File: config.mk
export PLATFORM = ihp-sg13g2
export DESIGN_NAME = bm_sample_sink_flat
export DESIGN_NICKNAME = d
export VERILOG_FILES = /design/src/rtl/bm_sample_sink_pkg.sv /design/src/rtl/bm_sample_sink_if.sv /design/src/rtl/bm_sample_fifo.sv /design/src/rtl/bm_sample_sink.sv /design/src/flat_wrapper.sv
export SDC_FILE = /design/constraint.sdc
export NUM_CORES = 2
export LEC_CHECK = 0
export CAP_MARGIN = 20
export CORE_UTILIZATION = 39
export CTS_CLUSTER_SIZE = 5
export DETAILED_ROUTE_END_ITERATION = 10
export DONT_BUFFER_PORTS = 1
export PLACE_DENSITY = 0.52
export SLEW_MARGIN = 25
export SYNTH_ARGS = -nofsm -noshare
export SYNTH_HDL_FRONTEND = slang
export SYNTH_SLANG_ARGS = --single-unit
File: constraint.sdc
create_clock -name clk -period 14.2 [get_ports clk]
set_clock_uncertainty 0.15 [all_clocks]
set_input_delay 0.71 -clock clk [delete_from_list [all_inputs] [get_ports clk]]
set_output_delay 0.71 -clock clk [all_outputs]
set_load 0.02 [all_outputs]
File: src/rtl/bm_sample_sink_pkg.sv
// Shared sample format and helpers for the bm_rng sample sink.
// Samples are signed s4.11 two's complement: 1 sign, 4 integer, 11 fraction bits.
package bm_sample_sink_pkg;

    localparam int BM_SAMPLE_W = 16;
    localparam int BM_FRAC_W   = 11;

    typedef logic signed [BM_SAMPLE_W-1:0] sample_t;

    // The square is never negative. Its largest value is (-32768)^2 = 2^30,
    // so it always fits in 32 unsigned bits.
    function automatic logic [2*BM_SAMPLE_W-1:0] sample_sq(input sample_t x);
        logic signed [2*BM_SAMPLE_W-1:0] p;
        p = x * x;
        return p;
    endfunction

endpackage

File: src/rtl/bm_sample_sink_if.sv
// Pair input from bm_rng and the serialised 16-bit valid/ready output stream.
interface bm_sample_sink_if;
    import bm_sample_sink_pkg::*;

    sample_t x0_in;
    sample_t x1_in;
    logic    in_valid;
    sample_t out_data;
    logic    out_valid;
    logic    out_ready;

    modport master (
        output x0_in, x1_in, in_valid, out_ready,
        input  out_data, out_valid
    );

    modport slave (
        input  x0_in, x1_in, in_valid, out_ready,
        output out_data, out_valid
    );

endinterface

File: src/rtl/bm_sample_fifo.sv
// FIFO with two writes and one read per cycle, a registered output stage and an occupancy count.
// The count includes the entry currently presented on rd_data.
module bm_sample_fifo #(
    parameter int DEPTH = 8,
    parameter int W     = 16
) (
    input  logic                     clk,
    input  logic                     reset,
    input  logic                     wr_en,
    input  logic [W-1:0]             wr_data0,
    input  logic [W-1:0]             wr_data1,
    input  logic                     rd_en,
    output logic [W-1:0]             rd_data,
    output logic                     rd_valid,
    output logic [$clog2(DEPTH):0]   count
);

    localparam int PW = $clog2(DEPTH);
    localparam int CW = PW + 1;

    logic [W-1:0]  mem [DEPTH];
    logic [PW-1:0] wr_ptr_reg, rd_ptr_reg, rd_ptr_next;
    logic [CW-1:0] count_reg, count_next, count_after_pop;
    logic [W-1:0]  rd_data_reg;
    logic          rd_valid_reg;
    logic          pop;

    assign pop = rd_en & rd_valid_reg;

    always_comb begin
        rd_ptr_next     = rd_ptr_reg + PW'(pop);
        count_after_pop = count_reg - CW'(pop);
        count_next      = count_after_pop + (wr_en ? CW'(2) : CW'(0));
    end

    always_ff @(posedge clk) begin
        if (wr_en) begin
            mem[wr_ptr_reg]          <= wr_data0;
            mem[wr_ptr_reg + PW'(1)] <= wr_data1;
        end
    end

    always_ff @(posedge clk or posedge reset) begin
        if (reset) begin
            wr_ptr_reg   <= '0;
            rd_ptr_reg   <= '0;
            count_reg    <= '0;
            rd_data_reg  <= '0;
            rd_valid_reg <= 1'b0;
        end else begin
            if (wr_en)
                wr_ptr_reg <= wr_ptr_reg + PW'(2);
            rd_ptr_reg   <= rd_ptr_next;
            count_reg    <= count_next;
            rd_valid_reg <= (count_next != '0);
            // When the FIFO would be empty after the pop, the next head is the
            // x0 being written this cycle, which is not in mem yet.
            if (count_next != '0) begin
                if (count_after_pop == '0)
                    rd_data_reg <= wr_data0;
                else
                    rd_data_reg <= mem[rd_ptr_next];
            end
        end
    end

    assign rd_data  = rd_data_reg;
    assign rd_valid = rd_valid_reg;
    assign count    = count_reg;

endmodule

File: src/rtl/bm_sample_sink.sv
// Consumer of bm_rng pairs: serialises each pair into a 16-bit stream through a FIFO,
// counts dropped pairs, and accumulates the sum and sum of squares over each window.
module bm_sample_sink
    import bm_sample_sink_pkg::*;
#(
    parameter int DEPTH    = 8,
    parameter int WIN_LOG2 = 10,
    parameter int DROP_W   = 16
) (
    input  logic                          clk,
    input  logic                          reset,
    input  logic                          scan_in0,
    input  logic                          scan_en,
    input  logic                          test_mode,
    output logic                          scan_out0,
    bm_sample_sink_if.slave               smp,
    output logic [DROP_W-1:0]             drop_cnt,
    output logic signed [16+WIN_LOG2-1:0] stats_sum,
    output logic [32+WIN_LOG2-1:0]        stats_sumsq,
    output logic                          stats_valid
);

    localparam int CW    = $clog2(DEPTH) + 1;
    localparam int SUM_W = BM_SAMPLE_W + WIN_LOG2;
    localparam int SQ_W  = 2*BM_SAMPLE_W + WIN_LOG2;
    // Sample count held by the window just before its closing pair arrives.
    localparam logic [WIN_LOG2-1:0] LAST_CNT = WIN_LOG2'((1 << WIN_LOG2) - 2);

    logic [CW-1:0]           fifo_count;
    logic                    accept;
    logic [DROP_W-1:0]       drop_cnt_reg;
    logic signed [SUM_W-1:0] acc_sum_reg, pair_sum, stats_sum_reg;
    logic [SQ_W-1:0]         acc_sq_reg, pair_sq, stats_sumsq_reg;
    logic                    stats_valid_reg;
    logic [WIN_LOG2-1:0]     sample_cnt_reg;
    logic                    win_close;
    logic                    unused_dft;

    assign unused_dft = scan_in0 ^ scan_en ^ test_mode;
    assign scan_out0  = 1'b0;

    // A pair is accepted only if both samples fit. Any pop in the same cycle
    // is not counted as freeing space.
    assign accept = smp.in_valid && (fifo_count <= CW'(DEPTH - 2));

    bm_sample_fifo #(
        .DEPTH (DEPTH),
        .W     (BM_SAMPLE_W)
    ) u_fifo (
        .clk      (clk),
        .reset    (reset),
        .wr_en    (accept),
        .wr_data0 (smp.x0_in),
        .wr_data1 (smp.x1_in),
        .rd_en    (smp.out_ready),
        .rd_data  (smp.out_data),
        .rd_valid (smp.out_valid),
        .count    (fifo_count)
    );

    always_ff @(posedge clk or posedge reset) begin
        if (reset)
            drop_cnt_reg <= '0;
        else if (smp.in_valid && !accept && (drop_cnt_reg != '1))
            drop_cnt_reg <= drop_cnt_reg + DROP_W'(1);
    end

    always_comb begin
        pair_sum  = {{WIN_LOG2{smp.x0_in[BM_SAMPLE_W-1]}}, smp.x0_in}
                  + {{WIN_LOG2{smp.x1_in[BM_SAMPLE_W-1]}}, smp.x1_in};
        pair_sq   = {{WIN_LOG2{1'b0}}, sample_sq(smp.x0_in)}
                  + {{WIN_LOG2{1'b0}}, sample_sq(smp.x1_in)};
        win_close = (sample_cnt_reg == LAST_CNT);
    end

    // Statistics see every pair, including those the FIFO had to drop.
    always_ff @(posedge clk or posedge reset) begin
        if (reset) begin
            acc_sum_reg     <= '0;
            acc_sq_reg      <= '0;
            sample_cnt_reg  <= '0;
            stats_sum_reg   <= '0;
            stats_sumsq_reg <= '0;
            stats_valid_reg <= 1'b0;
        end else begin
            stats_valid_reg <= 1'b0;
            if (smp.in_valid) begin
                sample_cnt_reg <= sample_cnt_reg + WIN_LOG2'(2);
                if (win_close) begin
                    stats_sum_reg   <= acc_sum_reg + pair_sum;
                    stats_sumsq_reg <= acc_sq_reg + pair_sq;
                    stats_valid_reg <= 1'b1;
                    acc_sum_reg     <= '0;
                    acc_sq_reg      <= '0;
                end else begin
                    acc_sum_reg <= acc_sum_reg + pair_sum;
                    acc_sq_reg  <= acc_sq_reg + pair_sq;
                end
            end
        end
    end

    assign drop_cnt    = drop_cnt_reg;
    assign stats_sum   = stats_sum_reg;
    assign stats_sumsq = stats_sumsq_reg;
    assign stats_valid = stats_valid_reg;

endmodule

File: src/flat_wrapper.sv
// flat-port wrapper written by rule: the top's interface ports become plain ports
module bm_sample_sink_flat import bm_sample_sink_pkg::*;
#(
    parameter int DEPTH    = 8,
    parameter int WIN_LOG2 = 10,
    parameter int DROP_W   = 16
)
  (clk, reset, scan_in0, scan_en, test_mode, scan_out0, drop_cnt, stats_sum, stats_sumsq, stats_valid, smp_x0_in, smp_x1_in, smp_in_valid, smp_out_ready, smp_out_data, smp_out_valid);
  bm_sample_sink_if smp_i ();
  input  logic clk;
  input  logic reset;
  input  logic scan_in0;
  input  logic scan_en;
  input  logic test_mode;
  output logic scan_out0;
  output logic [DROP_W-1:0] drop_cnt;
  output logic signed [16+WIN_LOG2-1:0] stats_sum;
  output logic [32+WIN_LOG2-1:0] stats_sumsq;
  output logic stats_valid;
  input wire logic [$bits(smp_i.x0_in)-1:0] smp_x0_in;
  input wire logic [$bits(smp_i.x1_in)-1:0] smp_x1_in;
  input wire logic [$bits(smp_i.in_valid)-1:0] smp_in_valid;
  input wire logic [$bits(smp_i.out_ready)-1:0] smp_out_ready;
  output wire logic [$bits(smp_i.out_data)-1:0] smp_out_data;
  output wire logic [$bits(smp_i.out_valid)-1:0] smp_out_valid;
  assign smp_i.x0_in = smp_x0_in;
  assign smp_i.x1_in = smp_x1_in;
  assign smp_i.in_valid = smp_in_valid;
  assign smp_i.out_ready = smp_out_ready;
  assign smp_out_data = smp_i.out_data;
  assign smp_out_valid = smp_i.out_valid;
  bm_sample_sink #(.DEPTH(DEPTH), .WIN_LOG2(WIN_LOG2), .DROP_W(DROP_W)) u_core (.clk(clk), .reset(reset), .scan_in0(scan_in0), .scan_en(scan_en), .test_mode(test_mode), .scan_out0(scan_out0), .smp(smp_i), .drop_cnt(drop_cnt), .stats_sum(stats_sum), .stats_sumsq(stats_sumsq), .stats_valid(stats_valid));
endmodule
== Word-level counts from Yosys, hierarchy flattened ==
Memories as Yosys holds them, arrays and structs flattened.
Index checks and enable logic that the tools add are counted.

* Output and inout bits: 103
* Logic and storage cells: 45
* Bits of input ports: 39
* Bits in writable memories: 128
* Register bits after elaboration: 190
* Memories: 1

* Bitwise operators: 1
* Multipliers: 2
* Add/subtract/negate cells: 11
* Equality and inequality tests: 2
* Mux-type cells: 8
* Reductions and logical operators: 7
* Order comparisons: 1

{| class="wikitable"
|+ Memories
! name !! depth !! bits a word !! rd ports !! clocked after memory_dff !! write ports !! line !! text
|-
| u_core.u_fifo.mem || 8 || 16 || 1 || 0 || 2 || bm_sample_fifo.sv:21 || <nowiki>logic [W-1:0] mem [DEPTH];</nowiki>
|}

{| class="wikitable"
|+ Operators by type and width
! kind !! number
|-
| $mul A16 B16 Y32 || 2
|-
| $add A42 B42 Y42 || 1
|-
| $mux W42 || 1
|-
| $add A32 B32 Y33 || 1
|-
| $add A26 B26 Y26 || 1
|-
| $mux W26 || 1
|-
| $add A16 B16 Y17 || 1
|-
| $add A16 B1 Y16 const B || 1
|-
| $mux W16 || 1
|-
| $ne A16 B16 Y1 const B || 1
|-
| $add A10 B2 Y10 const B || 1
|-
| $eq A10 B10 Y1 const B || 1
|-
| $add A4 B2 Y4 || 1
|-
| $le A4 B3 Y1 const B || 1
|-
| $logic_not A4 Y1 || 1
|-
| $mux W1 || 4
|-
| $reduce_bool A4 Y1 || 1
|-
| $sub A4 B1 Y4 || 1
|-
| $add A3 B1 Y3 || 1
|-
| $add A3 B1 Y3 const B || 1
|-
| $add A3 B2 Y3 const B || 1
|-
| $logic_and A1 B1 Y1 || 3
|-
| $mux W2 || 1
|-
| $reduce_and A2 Y1 || 1
|-
| 2 further kinds || 2
|}

== Logic depth before layout (Yosys ltp) ==
* Depth after elaboration: 5
* Depth in mapped cells: 53

== Modules after synthesis ==
A second synthesis with hierarchy kept.

* Cells, all modules: 6887
* Area, all modules: 84720.4 um^2

{| class="wikitable"
|+ By module, submodules not included
! module !! seq. area each (um^2) !! instances !! area each (um^2) !! cells an instance
|-
| bm_sample_sink || 7936.2 || 1 || 70061.9 || 6220
|-
| bm_sample_fifo || 7544.3 || 1 || 14658.5 || 667
|}

== Worst setup path after synthesis ==
OpenSTA, ideal clock, no wires.

* Kind: input port to flip-flop
* Start point: input port smp_x0_in[1]
* End point: register u_core.acc_sq_reg[34]
* Required time: 13922 ps
* Setup slack: 7801 ps
* Cell stages on the path: 46
* Arrival: 6120 ps
* Buffers on the path: 9
* Cell sequence: buf_8 > buf_16 > buf_16 > buf_8 > nand2_1 > xnor2_1 > mux4_1 > nand3_1 > buf_2 > nand2b_1 > a21oi_1 > nor4_2 > xnor2_1 > mux2_1 > or3_1 > buf_1 > and2_1 > xnor2_1 > [... 10 more ...] > a21oi_1 > a21oi_2 > o21ai_1 > a22oi_1 > buf_4 > a221oi_1 > nand3_1 > a21oi_2 > a21oi_2 > o21ai_1 > a21oi_1 > o21ai_1 > a21oi_2 > o21ai_1 > buf_8 > nand4_1 > xor2_1 > o21ai_1

* Word-level cells in the longest chain between the ends: 4

{| class="wikitable"
|+ RTL lines
! element !! line !! text
|-
| start, declared || flat_wrapper.sv:20 || <nowiki>input wire logic [$bits(smp_i.x0_in)-1:0] smp_x0_in;</nowiki>
|-
| $mul A16 B16 Y32 || bm_sample_sink_pkg.sv:14 || <nowiki>p = x * x;</nowiki>
|-
| $add A32 B32 Y33 || bm_sample_sink.sv:72 || <nowiki>+ {{WIN_LOG2{1'b0}}, sample_sq(smp.x1_in)};</nowiki>
|-
| $add A42 B42 Y42 || bm_sample_sink.sv:97 || <nowiki>acc_sq_reg <= acc_sq_reg + pair_sq;</nowiki>
|-
| $mux W42 || bm_sample_sink.sv:89 || <nowiki>if (win_close) begin</nowiki>
|-
| end signal, assigned || bm_sample_sink.sv:97 ||
|-
| end, declared || bm_sample_sink.sv:33 || <nowiki>logic [SQ_W-1:0] acc_sq_reg, pair_sq, stats_sumsq_reg;</nowiki>
|}

Every way passes these cells.
A chain may end at the register's enable or synchronous reset.

== Worst setup path after layout ==
* Start point: input port smp_x1_in[4]
* End point: register u_core.stats_sumsq_reg[38] (netlist: u_core.stats_sumsq[38])

* Word-level cells in the longest chain between the ends: 3

{| class="wikitable"
|+ RTL lines
! element !! line !! text
|-
| start, declared || flat_wrapper.sv:21 || <nowiki>input wire logic [$bits(smp_i.x1_in)-1:0] smp_x1_in;</nowiki>
|-
| $mul A16 B16 Y32 || bm_sample_sink_pkg.sv:14 ||
|-
| $add A32 B32 Y33 || bm_sample_sink.sv:72 ||
|-
| $add A42 B42 Y42 || bm_sample_sink.sv:91 || <nowiki>stats_sumsq_reg <= acc_sq_reg + pair_sq;</nowiki>
|-
| end signal, assigned || bm_sample_sink.sv:91 ||
|-
| end, declared || bm_sample_sink.sv:33 ||
|}

Every way passes these cells.

==> run metrics <==
CP arrival=8.21 ns; setup TNS=0 ns; WL/cell=31.1 µm; Initial Util=39.4%; num rows=123; Max Cap Viol=0; max-slew violations=0; slew of the pin with the lowest slew margin=0.757 ns; Setup Fix Bufs, Post-CTS=0; I/O pin count=142; Worst Setup End Kind=flop; Post-Route WL=206000 µm; crit start category=input pin; Synth Cell Area=0.0857 mm²; CTS tree=built; Top Usage Layer GRT=Metal2; worst-skew pair later-pin latency=0.34 ns; failing checks=max-fanout violations; HPWL after detailed placement=156000 µm; area delta synth->final=-3.27%; Critical Path RT=14.26 ns; grt total ovfl=0; worst hold slack=0.129 ns; Max Clock Freq=123 MHz; design area=0.0829 mm²; Pre-antenna DRT Iters=5; Final Wtd Congestion=0.465; Worst path most repeated cell=o21ai_1; Metal2 usage=23.8%; Clock transition at path regs=0.02 ns; post-cts resize count=0; final net count=6601; total track usage=10.2%; Metal3 GRT Util=17.2%; Metal4 usage=0.293%; vias in the first global route=43586; antenna violations before repair=1; largest net degree at the start of global routing=74; worst hold path class=reg2reg; final hold violation count=0; DR vias=44718; Hold Buf Count CTS=0; DIE WIDTH=504 µm; CTS H-Tree Depth=4; fin crit share=57.4%; fin crit period=8.16 ns; sequential fraction of the synthesis area=18.1%; Post-Layout Cell Count=6607; post-synth cell types=44; Total Die Area=0.254 mm²; max-fanout violation count=1; CP max FO=69; status=complete, but fails checks; Mapped Cells=7009; clk sinks=316; remaining antenna violation count=0; Rel. slew slack=69.8%; FF+latch count, synth=316; Residual DRC=0; CTS Root Cell=buf_16; share of cells above drive strength 1=2.19%; Ys Warns=1; first-pass GRT wire length=308000 µm; final setup vio count=0; CTS Buf Count=81; placed instance area=0.0790 mm²; Top FF cell, synth=dfrbpq_1; die height=504 µm; WS Path Type=in2reg; syn_area_per_cell=12.2 µm²; buffer depth of the longest clock path=3; buffers added on ports=0; max reg flops=128; Avg Vias per Cell=6.77; RSZ-0062 raised after global routing=no; Placeable Area=0.218 mm²; crit-path max cell delay=0.42 ns; DR iter-0 viols=2605; CP max-delay cell=o21ai_1; placed cells=6479; TAP cells=0
==> stage by stage <==
stage	util [%]	setup slack, ns
global route	38.1	5.37
CTS	38.0	6.28
global placement	36.3	5.90
detailed placement	36.3	5.79
finish	38.1	6.04
floorplan	-	7.80
==> routing by layer <==
| metal | wire length, µm | part of all wire [%] |
|---|---|---|
| Metal2 | 105000 | 51 |
| Metal5 | 83 | 0.040 |
| Metal4 | 6110 | 3.0 |
| Metal3 | 94600 | 46 |
==> layout by cell type (no fill, tap or decap), types with 128 or more instances in the layout <==
master | Yosys | final
a21oi_1 | 422 | 422
nand3_1 | 201 | 201
buf_1 | 494 | 205
a21o_1 | 184 | 184
and2_1 | 163 | 163
xnor2_1 | 713 | 713
o21ai_1 | 827 | 827
nand2b_1 | 159 | 159
nor3_1 | 141 | 141
nor2_1 | 490 | 490
inv_1 | 206 | 207
nand2_1 | 864 | 864
a22oi_1 | 174 | 174
tiehi | 1 | 128
mux2_1 | 214 | 214
dfrbpq_1 | 316 | 316
xor2_1 | 311 | 311
==> worst max-delay path, delay by kind of cell <==
family	cells	cell delay [ns]
muxes	1	0.11
and+or+nand+nor	13	2.87
xor gates and xnor gates	2	0.51
AOI/OAI and AO/OA	21	3.96
==> cells by family (layout without fill, tap and decap cells) <==
logic type	after synthesis	in the layout	share of synthesized area (%)
other	2	174	0.0169
DFF	316	316	18.1
and+or+nand+nor	2623	2623	26.4
AOI/OAI and AO/OA	1721	1721	20.1
xor gates and xnor gates	1024	1024	17.3
buffers and inverters	1074	500	12.0
muxes	249	249	6.09
==> cells in the mapped netlist (184+ instances only) <==
master / n / area (µm²)
o21ai_1: 827 / 7500
nand3_1: 201 / 1820
nor2_1: 490 / 3560
inv_1: 206 / 1120
a21o_1: 184 / 2340
xor2_1: 311 / 4510
dfrbpq_1: 316 / 15500
buf_2: 197 / 1790
mux2_1: 214 / 3880
buf_1: 494 / 3590
nand2_1: 864 / 6270
xnor2_1: 713 / 10300
a21oi_1: 422 / 3830
==> area by class of cell <==
class                   count  area [µm²]
diodes                     45         245
clock buffers              82        3700
clock inverters             1        5.44
fillers                 14276      135000
inverters                 212        1160
multi-input cells        5617       59900
flip-flops and latches    316       15500
tie cells                 129         936
repair buffers            205        1490
==> worst paths after layout <==
check / from / to / slack, ns / depth (start not counted)
max: smp_x1_in[4] / u_core.stats_sumsq[38] / 6.04 / 37
min: u_core.u_fifo.mem[6][1] / u_core.u_fifo.mem[6][1] / 0.13 / 2
max reg2reg: u_core.acc_sq_reg[0] / u_core.stats_sumsq[38] / 7.87 / 37
min reg2reg: u_core.u_fifo.mem[6][1] / u_core.u_fifo.mem[6][1] / 0.13 / 2
max in group asynchronous: reset / u_core.acc_sq_reg[7] / 11.80 / 6
min in group asynchronous: reset / u_core.stats_sum[25] / 0.55 / 1
Power is not shown: default switching activity piles up to over one toggle a cycle in this logic, so the estimate is an artifact.
